`src/rtl/alu_arbiter_if.sv`:
```
// ============================================================================
// Module      : alu_arbiter_if
// Description : Request/grant/done bundle between two requesters and the
//               shared 4-bit ALU arbiter.
// Revision    : 1.0 - initial release
// ============================================================================
`default_nettype none

interface alu_arbiter_if;
    logic [1:0] req;
    logic [3:0] a0;
    logic [3:0] b0;
    logic [2:0] sel0;
    logic [3:0] a1;
    logic [3:0] b1;
    logic [2:0] sel1;
    logic [1:0] gnt;
    logic       busy;
    logic       done;
    logic [7:0] result;
    logic [6:0] hex_lo;
    logic [6:0] hex_hi;

    // Requester side
    modport master (
        output req, a0, b0, sel0, a1, b1, sel1,
        input  gnt, busy, done, result, hex_lo, hex_hi
    );

    // Arbiter side
    modport slave (
        input  req, a0, b0, sel0, a1, b1, sel1,
        output gnt, busy, done, result, hex_lo, hex_hi
    );
endinterface

`default_nettype wire

```
`src/rtl/alu_arbiter.sv`:
```
// ============================================================================
// Module      : alu_arbiter
// Description : Round-robin arbiter sharing one 4-bit ALU between two
//               requesters; registered 8-bit result with 7-segment decode.
//               Define ALU_ARB_FIXED_PRI_EN for fixed priority (requester 0).
// Revision    : 1.0 - initial release
// ============================================================================
`default_nettype none

module alu_arbiter (
    input  wire           clock,
    input  wire           resetn,
    alu_arbiter_if.slave  bus
);

    localparam logic [1:0] S_IDLE = 2'd0;
    localparam logic [1:0] S_EXEC = 2'd1;
    localparam logic [1:0] S_DONE = 2'd2;

    logic [1:0] r_state;
    logic [1:0] w_next;
    logic       r_win;
    logic [3:0] r_a;
    logic [3:0] r_b;
    logic [2:0] r_sel;
    logic [7:0] r_result;
    logic       w_win;
    logic [7:0] w_alu;
    logic       w_start;

    assign w_start = (r_state == S_IDLE) && (bus.req != 2'b00);

`ifdef ALU_ARB_FIXED_PRI_EN
    assign w_win = ~bus.req[0];
`else
    // Pointer holds the last winner; reset value 1 lets requester 0 win first.
    logic r_last;
    assign w_win = (bus.req == 2'b11) ? ~r_last : bus.req[1];
`endif

    function automatic logic [6:0] hex_seg(input logic [3:0] v);
        case (v)
            4'h0: hex_seg = 7'b1000000;
            4'h1: hex_seg = 7'b1111001;
            4'h2: hex_seg = 7'b0100100;
            4'h3: hex_seg = 7'b0110000;
            4'h4: hex_seg = 7'b0011001;
            4'h5: hex_seg = 7'b0010010;
            4'h6: hex_seg = 7'b0000010;
            4'h7: hex_seg = 7'b1111000;
            4'h8: hex_seg = 7'b0000000;
            4'h9: hex_seg = 7'b0010000;
            4'hA: hex_seg = 7'b0001000;
            4'hB: hex_seg = 7'b0000011;
            4'hC: hex_seg = 7'b1000110;
            4'hD: hex_seg = 7'b0100001;
            4'hE: hex_seg = 7'b0000110;
            default: hex_seg = 7'b0001110;
        endcase
    endfunction

    always_comb begin
        w_alu = 8'h00;
        case (r_sel)
            3'b000,
            3'b001:  w_alu = {3'b000, {1'b0, r_a} + {1'b0, r_b}};
            3'b010:  w_alu = {r_a ^ r_b, r_a | r_b};
            3'b011:  w_alu = (|{r_a, r_b}) ? 8'h81 : 8'h00;
            3'b100:  w_alu = (&{r_a, r_b}) ? 8'h7E : 8'h00;
            3'b101:  w_alu = {~r_a, r_b};
            default: w_alu = 8'h00;
        endcase
    end

    // State register
    always_ff @(posedge clock or negedge resetn) begin
        if (!resetn) begin
            r_state <= S_IDLE;
        end else begin
            r_state <= w_next;
        end
    end

    // Next-state logic
    always_comb begin
        w_next = r_state;
        case (r_state)
            S_IDLE:  w_next = w_start ? S_EXEC : S_IDLE;
            S_EXEC:  w_next = S_DONE;
            S_DONE:  w_next = S_IDLE;
            default: w_next = S_IDLE;
        endcase
    end

    // Output logic
    always_comb begin
        bus.gnt  = 2'b00;
        bus.busy = 1'b0;
        bus.done = 1'b0;
        if (r_state == S_EXEC || r_state == S_DONE) begin
            bus.gnt  = r_win ? 2'b10 : 2'b01;
            bus.busy = 1'b1;
        end
        if (r_state == S_DONE) begin
            bus.done = 1'b1;
        end
    end

    // Operand latch, result register and grant pointer
    always_ff @(posedge clock or negedge resetn) begin
        if (!resetn) begin
            r_win    <= 1'b0;
            r_a      <= 4'h0;
            r_b      <= 4'h0;
            r_sel    <= 3'b000;
            r_result <= 8'h00;
`ifndef ALU_ARB_FIXED_PRI_EN
            r_last   <= 1'b1;
`endif
        end else begin
            if (w_start) begin
                r_win <= w_win;
                r_a   <= w_win ? bus.a1   : bus.a0;
                r_b   <= w_win ? bus.b1   : bus.b0;
                r_sel <= w_win ? bus.sel1 : bus.sel0;
            end
            if (r_state == S_EXEC) begin
                r_result <= w_alu;
            end
`ifndef ALU_ARB_FIXED_PRI_EN
            if (r_state == S_DONE) begin
                r_last <= r_win;
            end
`endif
        end
    end

    assign bus.result = r_result;
    assign bus.hex_lo = hex_seg(r_result[3:0]);
    assign bus.hex_hi = hex_seg(r_result[7:4]);

endmodule

`default_nettype wire
```
`src/flat_wrapper.sv`:
```
// flat-port wrapper written by rule: the top's interface ports become plain ports
module alu_arbiter_flat 
  (clock, resetn, bus_req, bus_a0, bus_b0, bus_sel0, bus_a1, bus_b1, bus_sel1, bus_gnt, bus_busy, bus_done, bus_result, bus_hex_lo, bus_hex_hi);
  alu_arbiter_if bus_i ();
  input  wire clock;
  input  wire resetn;
  input wire logic [$bits(bus_i.req)-1:0] bus_req;
  input wire logic [$bits(bus_i.a0)-1:0] bus_a0;
  input wire logic [$bits(bus_i.b0)-1:0] bus_b0;
  input wire logic [$bits(bus_i.sel0)-1:0] bus_sel0;
  input wire logic [$bits(bus_i.a1)-1:0] bus_a1;
  input wire logic [$bits(bus_i.b1)-1:0] bus_b1;
  input wire logic [$bits(bus_i.sel1)-1:0] bus_sel1;
  output wire logic [$bits(bus_i.gnt)-1:0] bus_gnt;
  output wire logic [$bits(bus_i.busy)-1:0] bus_busy;
  output wire logic [$bits(bus_i.done)-1:0] bus_done;
  output wire logic [$bits(bus_i.result)-1:0] bus_result;
  output wire logic [$bits(bus_i.hex_lo)-1:0] bus_hex_lo;
  output wire logic [$bits(bus_i.hex_hi)-1:0] bus_hex_hi;
  assign bus_i.req = bus_req;
  assign bus_i.a0 = bus_a0;
  assign bus_i.b0 = bus_b0;
  assign bus_i.sel0 = bus_sel0;
  assign bus_i.a1 = bus_a1;
  assign bus_i.b1 = bus_b1;
  assign bus_i.sel1 = bus_sel1;
  assign bus_gnt = bus_i.gnt;
  assign bus_busy = bus_i.busy;
  assign bus_done = bus_i.done;
  assign bus_result = bus_i.result;
  assign bus_hex_lo = bus_i.hex_lo;
  assign bus_hex_hi = bus_i.hex_hi;
  alu_arbiter u_core (.clock(clock), .resetn(resetn), .bus(bus_i));
endmodule
```
`config.mk`:
```
export PLATFORM = asap7
export DESIGN_NAME = alu_arbiter_flat
export DESIGN_NICKNAME = d
export VERILOG_FILES = /design/src/rtl/alu_arbiter_if.sv /design/src/rtl/alu_arbiter.sv /design/src/flat_wrapper.sv
export SDC_FILE = /design/constraint.sdc
export NUM_CORES = 1
export LEC_CHECK = 0
export ABC_AREA = 1
export BUFFER_PORTS_ARGS = -buffer_cell BUFx2_ASAP7_75t_R
export CAP_MARGIN = 15
export CORE_MARGIN = 1.2
export CORE_UTILIZATION = 34
export CORNER = BC
export DETAILED_ROUTE_END_ITERATION = 7
export GPL_TIMING_DRIVEN = 0
export HOLD_SLACK_MARGIN = 12.0
export MAX_ROUTING_LAYER = M5
export SLEW_MARGIN = 10
export SYNTH_ARGS = -nofsm -noshare
export SYNTH_HDL_FRONTEND = slang
export SYNTH_SLANG_ARGS = --single-unit
```
`constraint.sdc`:
```
# times in ps, capacitances in fF
create_clock -name clock -period 254 [get_ports clock]
set_input_delay 50.8 -clock clock [delete_from_list [all_inputs] [get_ports clock]]
set_output_delay 50.8 -clock clock [all_outputs]
set_load 1 [all_outputs]
```
==> flow_summary_export.csv, run 1 <==
group,metric,value,unit
synth,avgSynthCellArea,0.1264,µm²
sta,hold_viol_final,0,
sta,tightest_slew,76.26,ps
cts,clk_latency,37,ps
cts,clock_sinks,23,
setup_path,cp_max_fo,5,
sta,skew,3.805,ps
sta,slew_headroom,0.7617,
placed_design,dpl.hpwl,473.4,µm
sta,final_max_slew_viol_count,0,
cts,cts_tree,"built",
cells_and_area,multiInputGateArea,16.56,µm²
synth,synth_cells,225,
setup_path,arrival,189,ps
synth,synthTopCellsByArea,"DFFASRHQNx1, NOR2x1, AO21x1",
cells_and_area,fillers,462,
detailed_routing,viasPerCell,5.940,
sta,rsz0062_at_grt,"false",
sta,timing.hold.ws,20.34,ps
die,die_height,11.54,µm
sta,finalSetupTns,0,ps
setup_path,start_kind,"flip-flop",
setup_path,rr_worst_depth,7,
detailed_routing,drt_wl_total,572,µm
cts,htreeDepth,1,
power,p_sw,0.0006892,W
sta,fmax,4.167,GHz
worst_hold_path,hp-class,"in -> async",
synth,ys_seq_area_frac,0.3067,
synth,yosys.area.top_type,"DFFASRHQNx1",
power,powerDensity,40770,nW/µm²
synth,synth_top_area_share,0.3067,
synth,netlist_area,28.43,µm²
power,p_leak,17.31,nW
detailed_routing,ant_nets,0,
cts,cts_buffer_depth,2,
power,p_int,0.0007511,W
power,ir_drop,7.202,mV
power,seq_power_share,0.248,
sta,min_period,240.0,ps
synth,ys.flop_type,"DFFASRHQNx1",
setup_path,worst_r2r_endpoint,"u_core.bus.result[1]$_DFFE_PN0P_",
setup_path,reg2reg_from,"u_core.r_a[0]$_DFFE_PN0P_",
cells_and_area,n_antenna_cell,0,
setup_path,worstSetupEndpointType,"output pin",
sta,period_share,0.9447,
die,dieArea,133.3,µm²
power,comb_power_share,0.708,
cts,numCtsBuffers,3,
synth,synthArstFlopShare,1.000,
detailed_routing,first_pass_iters,2,
setup_path,worstSetupPathType,"reg -> out",
synth,ys_ff_latch,23,
global_route,grt.total_usage,0.06896,
detailed_routing,routedWlPerCell,1.554,µm
cts,postCtsSetupRepairBufs,0,
detailed_routing,drtIter0Drc,27,
setup_path,reg2reg_slack,56,ps
global_route,grt_max_degree,24,
power,swShare,0.4785,
sta,setup_viol,0,
detailed_routing,drc_errors,0,
placed_design,gp_congestion,0.5535,
outcome,status,"complete, no violations",
synth,synth_warnings,1,
cts,postCtsHoldBufs,0,
cells_and_area,nNetsFinal,330,
die,die_w,11.54,µm
power,p_clk_frac,0.044,
global_route,grt_pass1_wl,954,µm
global_route,grt_pass1_vias,2089,
cts,path_clk_slew,31,ps
die,fp-row-count,33,
detailed_routing,via_count,2186,
setup_path,cp.required,203,ps
cells_and_area,ff_latch_area,8.719,µm²
placed_design,portBuffers,51,
cts,root_buffer,"BUFx2",
die,initial_core_util,0.3517,
die,ios,52,
cells_and_area,syn_to_final_growth,24.26,%
cts,post_cts_resize_count,0,
cells_and_area,drive_above_1_share,0.4007,
run,max_cap_violations,0,
global_route,grt_overflow,0,
die,coreArea,80.83,µm²
synth,synth.distinct_cells,32,
==> cell families (layout without fill, tap and decap cells) <==
group | Yosys count | after routing | share of synthesized area
other cells | 1 | 23 | 0.001538
xor+xnor | 1 | 1 | 0.006154
compound gates | 83 | 83 | 0.3379
flops | 23 | 23 | 0.3067
buf+inv | 47 | 102 | 0.1092
simple gates | 69 | 69 | 0.2313
fa+ha+maj | 1 | 1 | 0.007179
==> layout make-up <==
cell class,instances,share of cell area
Clock buffer,4,0.008254
Tap cell,66,0.05448
Multi-Input combinational cell,154,0.4688
Sequential cell,23,0.2468
Tie cell,23,0.02848
Timing Repair Buffer,51,0.1052
Inverter,39,0.05861
Buffer,8,0.02930
==> placed cells by master (no fill, tap or decap), types with 2 or more instances in the layout <==
master        n
AND2x2        8
AND3x1        8
AO21x1       21
AO22x1        4
AO32x1        5
AOI21x1       9
AOI22x1       7
BUFx2        56
BUFx4f        2
BUFx6f        5
DFFASRHQNx1  23
INVx1        21
INVx2        12
INVx3         5
NAND2x1      13
NAND2x2       2
NOR2x1       29
NOR2x2        5
OA211x2       6
OA21x2       11
OA22x2        6
OAI21x1       6
OAI22x1       7
TIEHIx1      23
==> power groups by stage <==
| stage | clock network [W] | logic, W | registers [W] |
|---|---|---|---|
| 2_1_floorplan | 0 | 0.000828 | 0.000353 |
| 3_3_place_gp | 0 | 0.00102 | 0.000363 |
| 3_5_place_dp | 0 | 0.00103 | 0.000364 |
| 4_1_cts | 0.0000649 | 0.00103 | 0.000359 |
| 5_1_grt | 0.0000687 | 0.00108 | 0.000366 |
| 6_report | 0.0000635 | 0.00102 | 0.000357 |
==> worst max-delay path by stage <==
stage	start	cells past startpoint	end
after floorplan	u_core.r_a[0]$_DFFE_PN0P_	7	u_core.bus.result[1]$_DFFE_PN0P_
after global placement	u_core.bus.result[1]$_DFFE_PN0P_	6	bus_hex_lo[5]
after detailed placement	u_core.bus.result[1]$_DFFE_PN0P_	6	bus_hex_lo[5]
after CTS	u_core.bus.result[1]$_DFFE_PN0P_	6	bus_hex_lo[5]
after global routing	u_core.bus.result[1]$_DFFE_PN0P_	6	bus_hex_lo[5]
final	u_core.bus.result[1]$_DFFE_PN0P_	6	bus_hex_lo[5]
==> critical path: stages, from the launching register on <==
cell         delay [ps]
DFFASRHQNx1          61
INVx3                16
NAND2x1              15
NAND2x1              15
OA21x2               18
OA21x2               15
BUFx2                13
==> cell usage after synthesis, types with 6 or more instances <==
cell and n:
INVx2 12, OA22x2 6, OA211x2 6, AOI22x1 7, AO21x1 21, NAND2x1 13
AND2x2 8, NOR2x1 29, AOI21x1 9, OA21x2 11, INVx1 21, AND3x1 8
OAI22x1 7, DFFASRHQNx1 23, OAI21x1 6
==> sequential cells by signal (all words and copies together), names as in the netlist <==
name / count
u_core.r_sel: 3
u_core.r_a: 4
u_core.r_last: 1
u_core.r_b: 4
u_core.r_win: 1
u_core.bus.result: 8
u_core.r_state: 2
==> layer usage <==
| layer | global-route usage | vias to the layer above | routed length, µm |
|---|---|---|---|
| M1 | - | 889 | - |
| M2 | 0.1244 | 1186 | 242 |
| M3 | 0.1017 | 99 | 261 |
| M4 | 0.02160 | 12 | 56 |
| M5 | 0.01099 | 0 | 11 |
| M6 | - | 0 | 0 |
| M7 | - | - | 0 |
==> metrics by stage <==
step                      utilization  cells  total power [W]  instance area, µm²  setup slack, ps
after floorplan                     -    247         0.001180               29.39            67.00
after global placement         0.4334    364         0.001388               35.04            55.51
after detailed placement       0.4334    364         0.001392               35.04            55.79
after CTS                      0.4370    368         0.001454               35.33            11.91
after global routing           0.4370    368         0.001513               35.33            4.966
final                          0.4370    368         0.001440               35.33            14.04
Note: power is estimated with default switching activity, not from simulation.
==> run 2, diff against run 1 <==
Settings changed: CTS_BUF_LIST set to BUFx8_ASAP7_75t_R.
==> run 2 against run 1 <==
Die area did not move. Combinational power barely moved. Utilization rose by 0.34 points. Cell count did not move. Critical path depth did not move. Clock power rose by 56%. Sequential power barely moved. Clock skew fell by 2.4 ps. Design area rose by 0.78%. Wire length fell by 0.35%. Sequential cell count did not move. Highest routed layer unchanged. Fmax rose by 1.5%.
==> flow_summary_export.csv, run 2 (synthesis results as in run 1) <==
group,metric,value,unit
outcome,status,"complete, no violations",
sta,setup_viol,0,
global_route,grt_pass1_vias,2088,
power,seq_power_share,0.243,
sta,rsz0062_at_grt,"false",
setup_path,worstSetupPathType,"reg -> out",
cells_and_area,ff_latch_area,8.719,µm²
die,die_height,11.54,µm
setup_path,crit_chain,"INVx3 -> NAND2x1 -> NAND2x1 -> OA21x2 -> OA21x2 -> BUFx2",
cts,clock_sinks,23,
cells_and_area,nNetsFinal,330,
cells_and_area,multiInputGateArea,16.56,µm²
sta,slew_headroom,0.7615,
power,p_leak,17.61,nW
run,max_cap_violations,0,
power,p_clk_frac,0.067,
power,swShare,0.4682,
setup_path,rr_worst_depth,7,
global_route,grt_overflow,0,
sta,period_share,0.9303,
cts,root_buffer,"BUFx8",
sta,fmax,4.232,GHz
setup_path,reg2reg_slack,57,ps
cells_and_area,final_area,35.60,µm²
setup_path,reg2reg_from,"u_core.r_a[0]$_DFFE_PN0P_",
die,die_w,11.54,µm
placed_design,gp_congestion,0.5535,
placed_design,pre_cts_ws,55.79,ps
setup_path,worstSetupEndpointType,"output pin",
sta,final_max_slew_viol_count,0,
power,powerDensity,41500,nW/µm²
sta,tightest_slew,76.32,ps
sta,finalSetupTns,0,ps
sta,min_period,236.3,ps
die,coreArea,80.83,µm²
detailed_routing,drc_errors,0,
die,ios,52,
setup_path,cp_max_fo,5,
detailed_routing,via_count,2173,
global_route,grt_max_degree,24,
cts,numCtsBuffers,3,
cts,path_clk_slew,14,ps
detailed_routing,drtIter0Drc,44,
cts,cts_buffer_depth,2,
die,initial_core_util,0.3517,
cells_and_area,largest_reg_flops,8,
detailed_routing,drt_wl_total,570,µm
setup_path,worst_r2r_endpoint,"u_core.bus.result[1]$_DFFE_PN0P_",
global_route,grt_pass1_wl,954,µm
cells_and_area,final_common_cell,"BUFx2",
setup_path,cpPeakStageDelay,58,ps
placed_design,placed_cells,364,
cells_and_area,fillers,452,
setup_path,crit_start,"u_core.bus.result[1]$_DFFE_PN0P_",
cells_and_area,n_antenna_cell,0,
cts,postCtsHoldBufs,0,
cells_and_area,final_cell_mix,"BUFx2, NOR2x1, DFFASRHQNx1, TIEHIx1, INVx1",
cells_and_area,stdcell_count,368,
global_route,grt.total_usage,0.06876,
detailed_routing,routedWlPerCell,1.549,µm
sta,fin_ws,17.70,ps
cells_and_area,drive_above_1_share,0.3974,
power,ir_drop,7.846,mV
cells_and_area,final_core_util,0.4405,
placed_design,portBuffers,51,
detailed_routing,viasPerCell,5.905,
sta,hold_viol_final,0,
placed_design,dpl.hpwl,473.4,µm
worst_hold_path,hp-class,"in -> async",
setup_path,start_kind,"flip-flop",
setup_path,arrival,186,ps
power,comb_power_share,0.690,
cts,clk_latency,35,ps
setup_path,endpoint,"bus_hex_lo[5]",
cts,post_cts_resize_count,0,
power,p_int,0.0007859,W
setup_path,cp.required,203,ps
setup_path,critPathSlowestCell,"DFFASRHQNx1",
sta,skew,1.423,ps
cts,htreeDepth,1,
power,p_sw,0.0006918,W
cts,cts_tree,"built",
cells_and_area,syn_to_final_growth,25.23,%
cts,postCtsSetupRepairBufs,0,
die,fp-row-count,33,
detailed_routing,first_pass_iters,3,
placed_design,place_area,35.04,µm²
detailed_routing,ant_nets,0,
die,dieArea,133.3,µm²
[run 2: how the worst min path moves through the flow]
stage | endpoint | startpoint
floorplan | u_core.r_last$_DFFE_PN1P_ | resetn
global placement | u_core.r_a[3]$_DFFE_PN0P_ | u_core.r_a[3]$_DFFE_PN0P_
detailed placement | u_core.r_a[3]$_DFFE_PN0P_ | u_core.r_a[3]$_DFFE_PN0P_
CTS | u_core.r_b[1]$_DFFE_PN0P_ | resetn
global route | u_core.r_b[1]$_DFFE_PN0P_ | bus_b1[1]
finish | u_core.r_b[3]$_DFFE_PN0P_ | resetn
[run 2: area by class of cell]
type,instances,share of cell area
well taps,66,0.05405
flip-flops and latches,23,0.2449
multi-input cells,154,0.4652
clock buffers,3,0.01474
tie cells,23,0.02826
clock inverters,1,0.001228
plain buffers,8,0.02907
repair buffers,51,0.1044
inverters,39,0.05815
[run 2: power groups by stage]
stage / sequential [W] / combinational (W) / clock (W)
2_1_floorplan: 0.000353 / 0.000828 / 0
3_3_place_gp: 0.000363 / 0.00102 / 0
5_1_grt: 0.000367 / 0.00108 / 0.000104
6_report: 0.000359 / 0.00102 / 0.0000990
4_1_cts: 0.000360 / 0.00103 / 0.000100
3_5_place_dp: 0.000364 / 0.00103 / 0
[run 2: metal layers]
layer / global-route usage / wire, µm / share of wire
M3: 0.1021 / 262 / 0.46
M7: - / 0 / 0
M6: - / 0 / 0
M5: 0.01007 / 10 / 0.018
M4: 0.02071 / 55 / 0.096
M2: 0.1247 / 242 / 0.42
[run 2: per-stage QoR]
step / power, W / hold slack (ps)
floorplan: 0.001180 / 25.01
global placement: 0.001388 / 48.20
detailed placement: 0.001392 / 49.05
CTS: 0.001491 / 27.68
global route: 0.001549 / 27.65
finish: 0.001478 / 26.07
[run 2: worst max-delay path, delay by kind of cell (launching register included)]
kind            cells  cell delay [ps]
flops               1               58
compound gates      2               33
simple gates        2               30
buf+inv             2               29
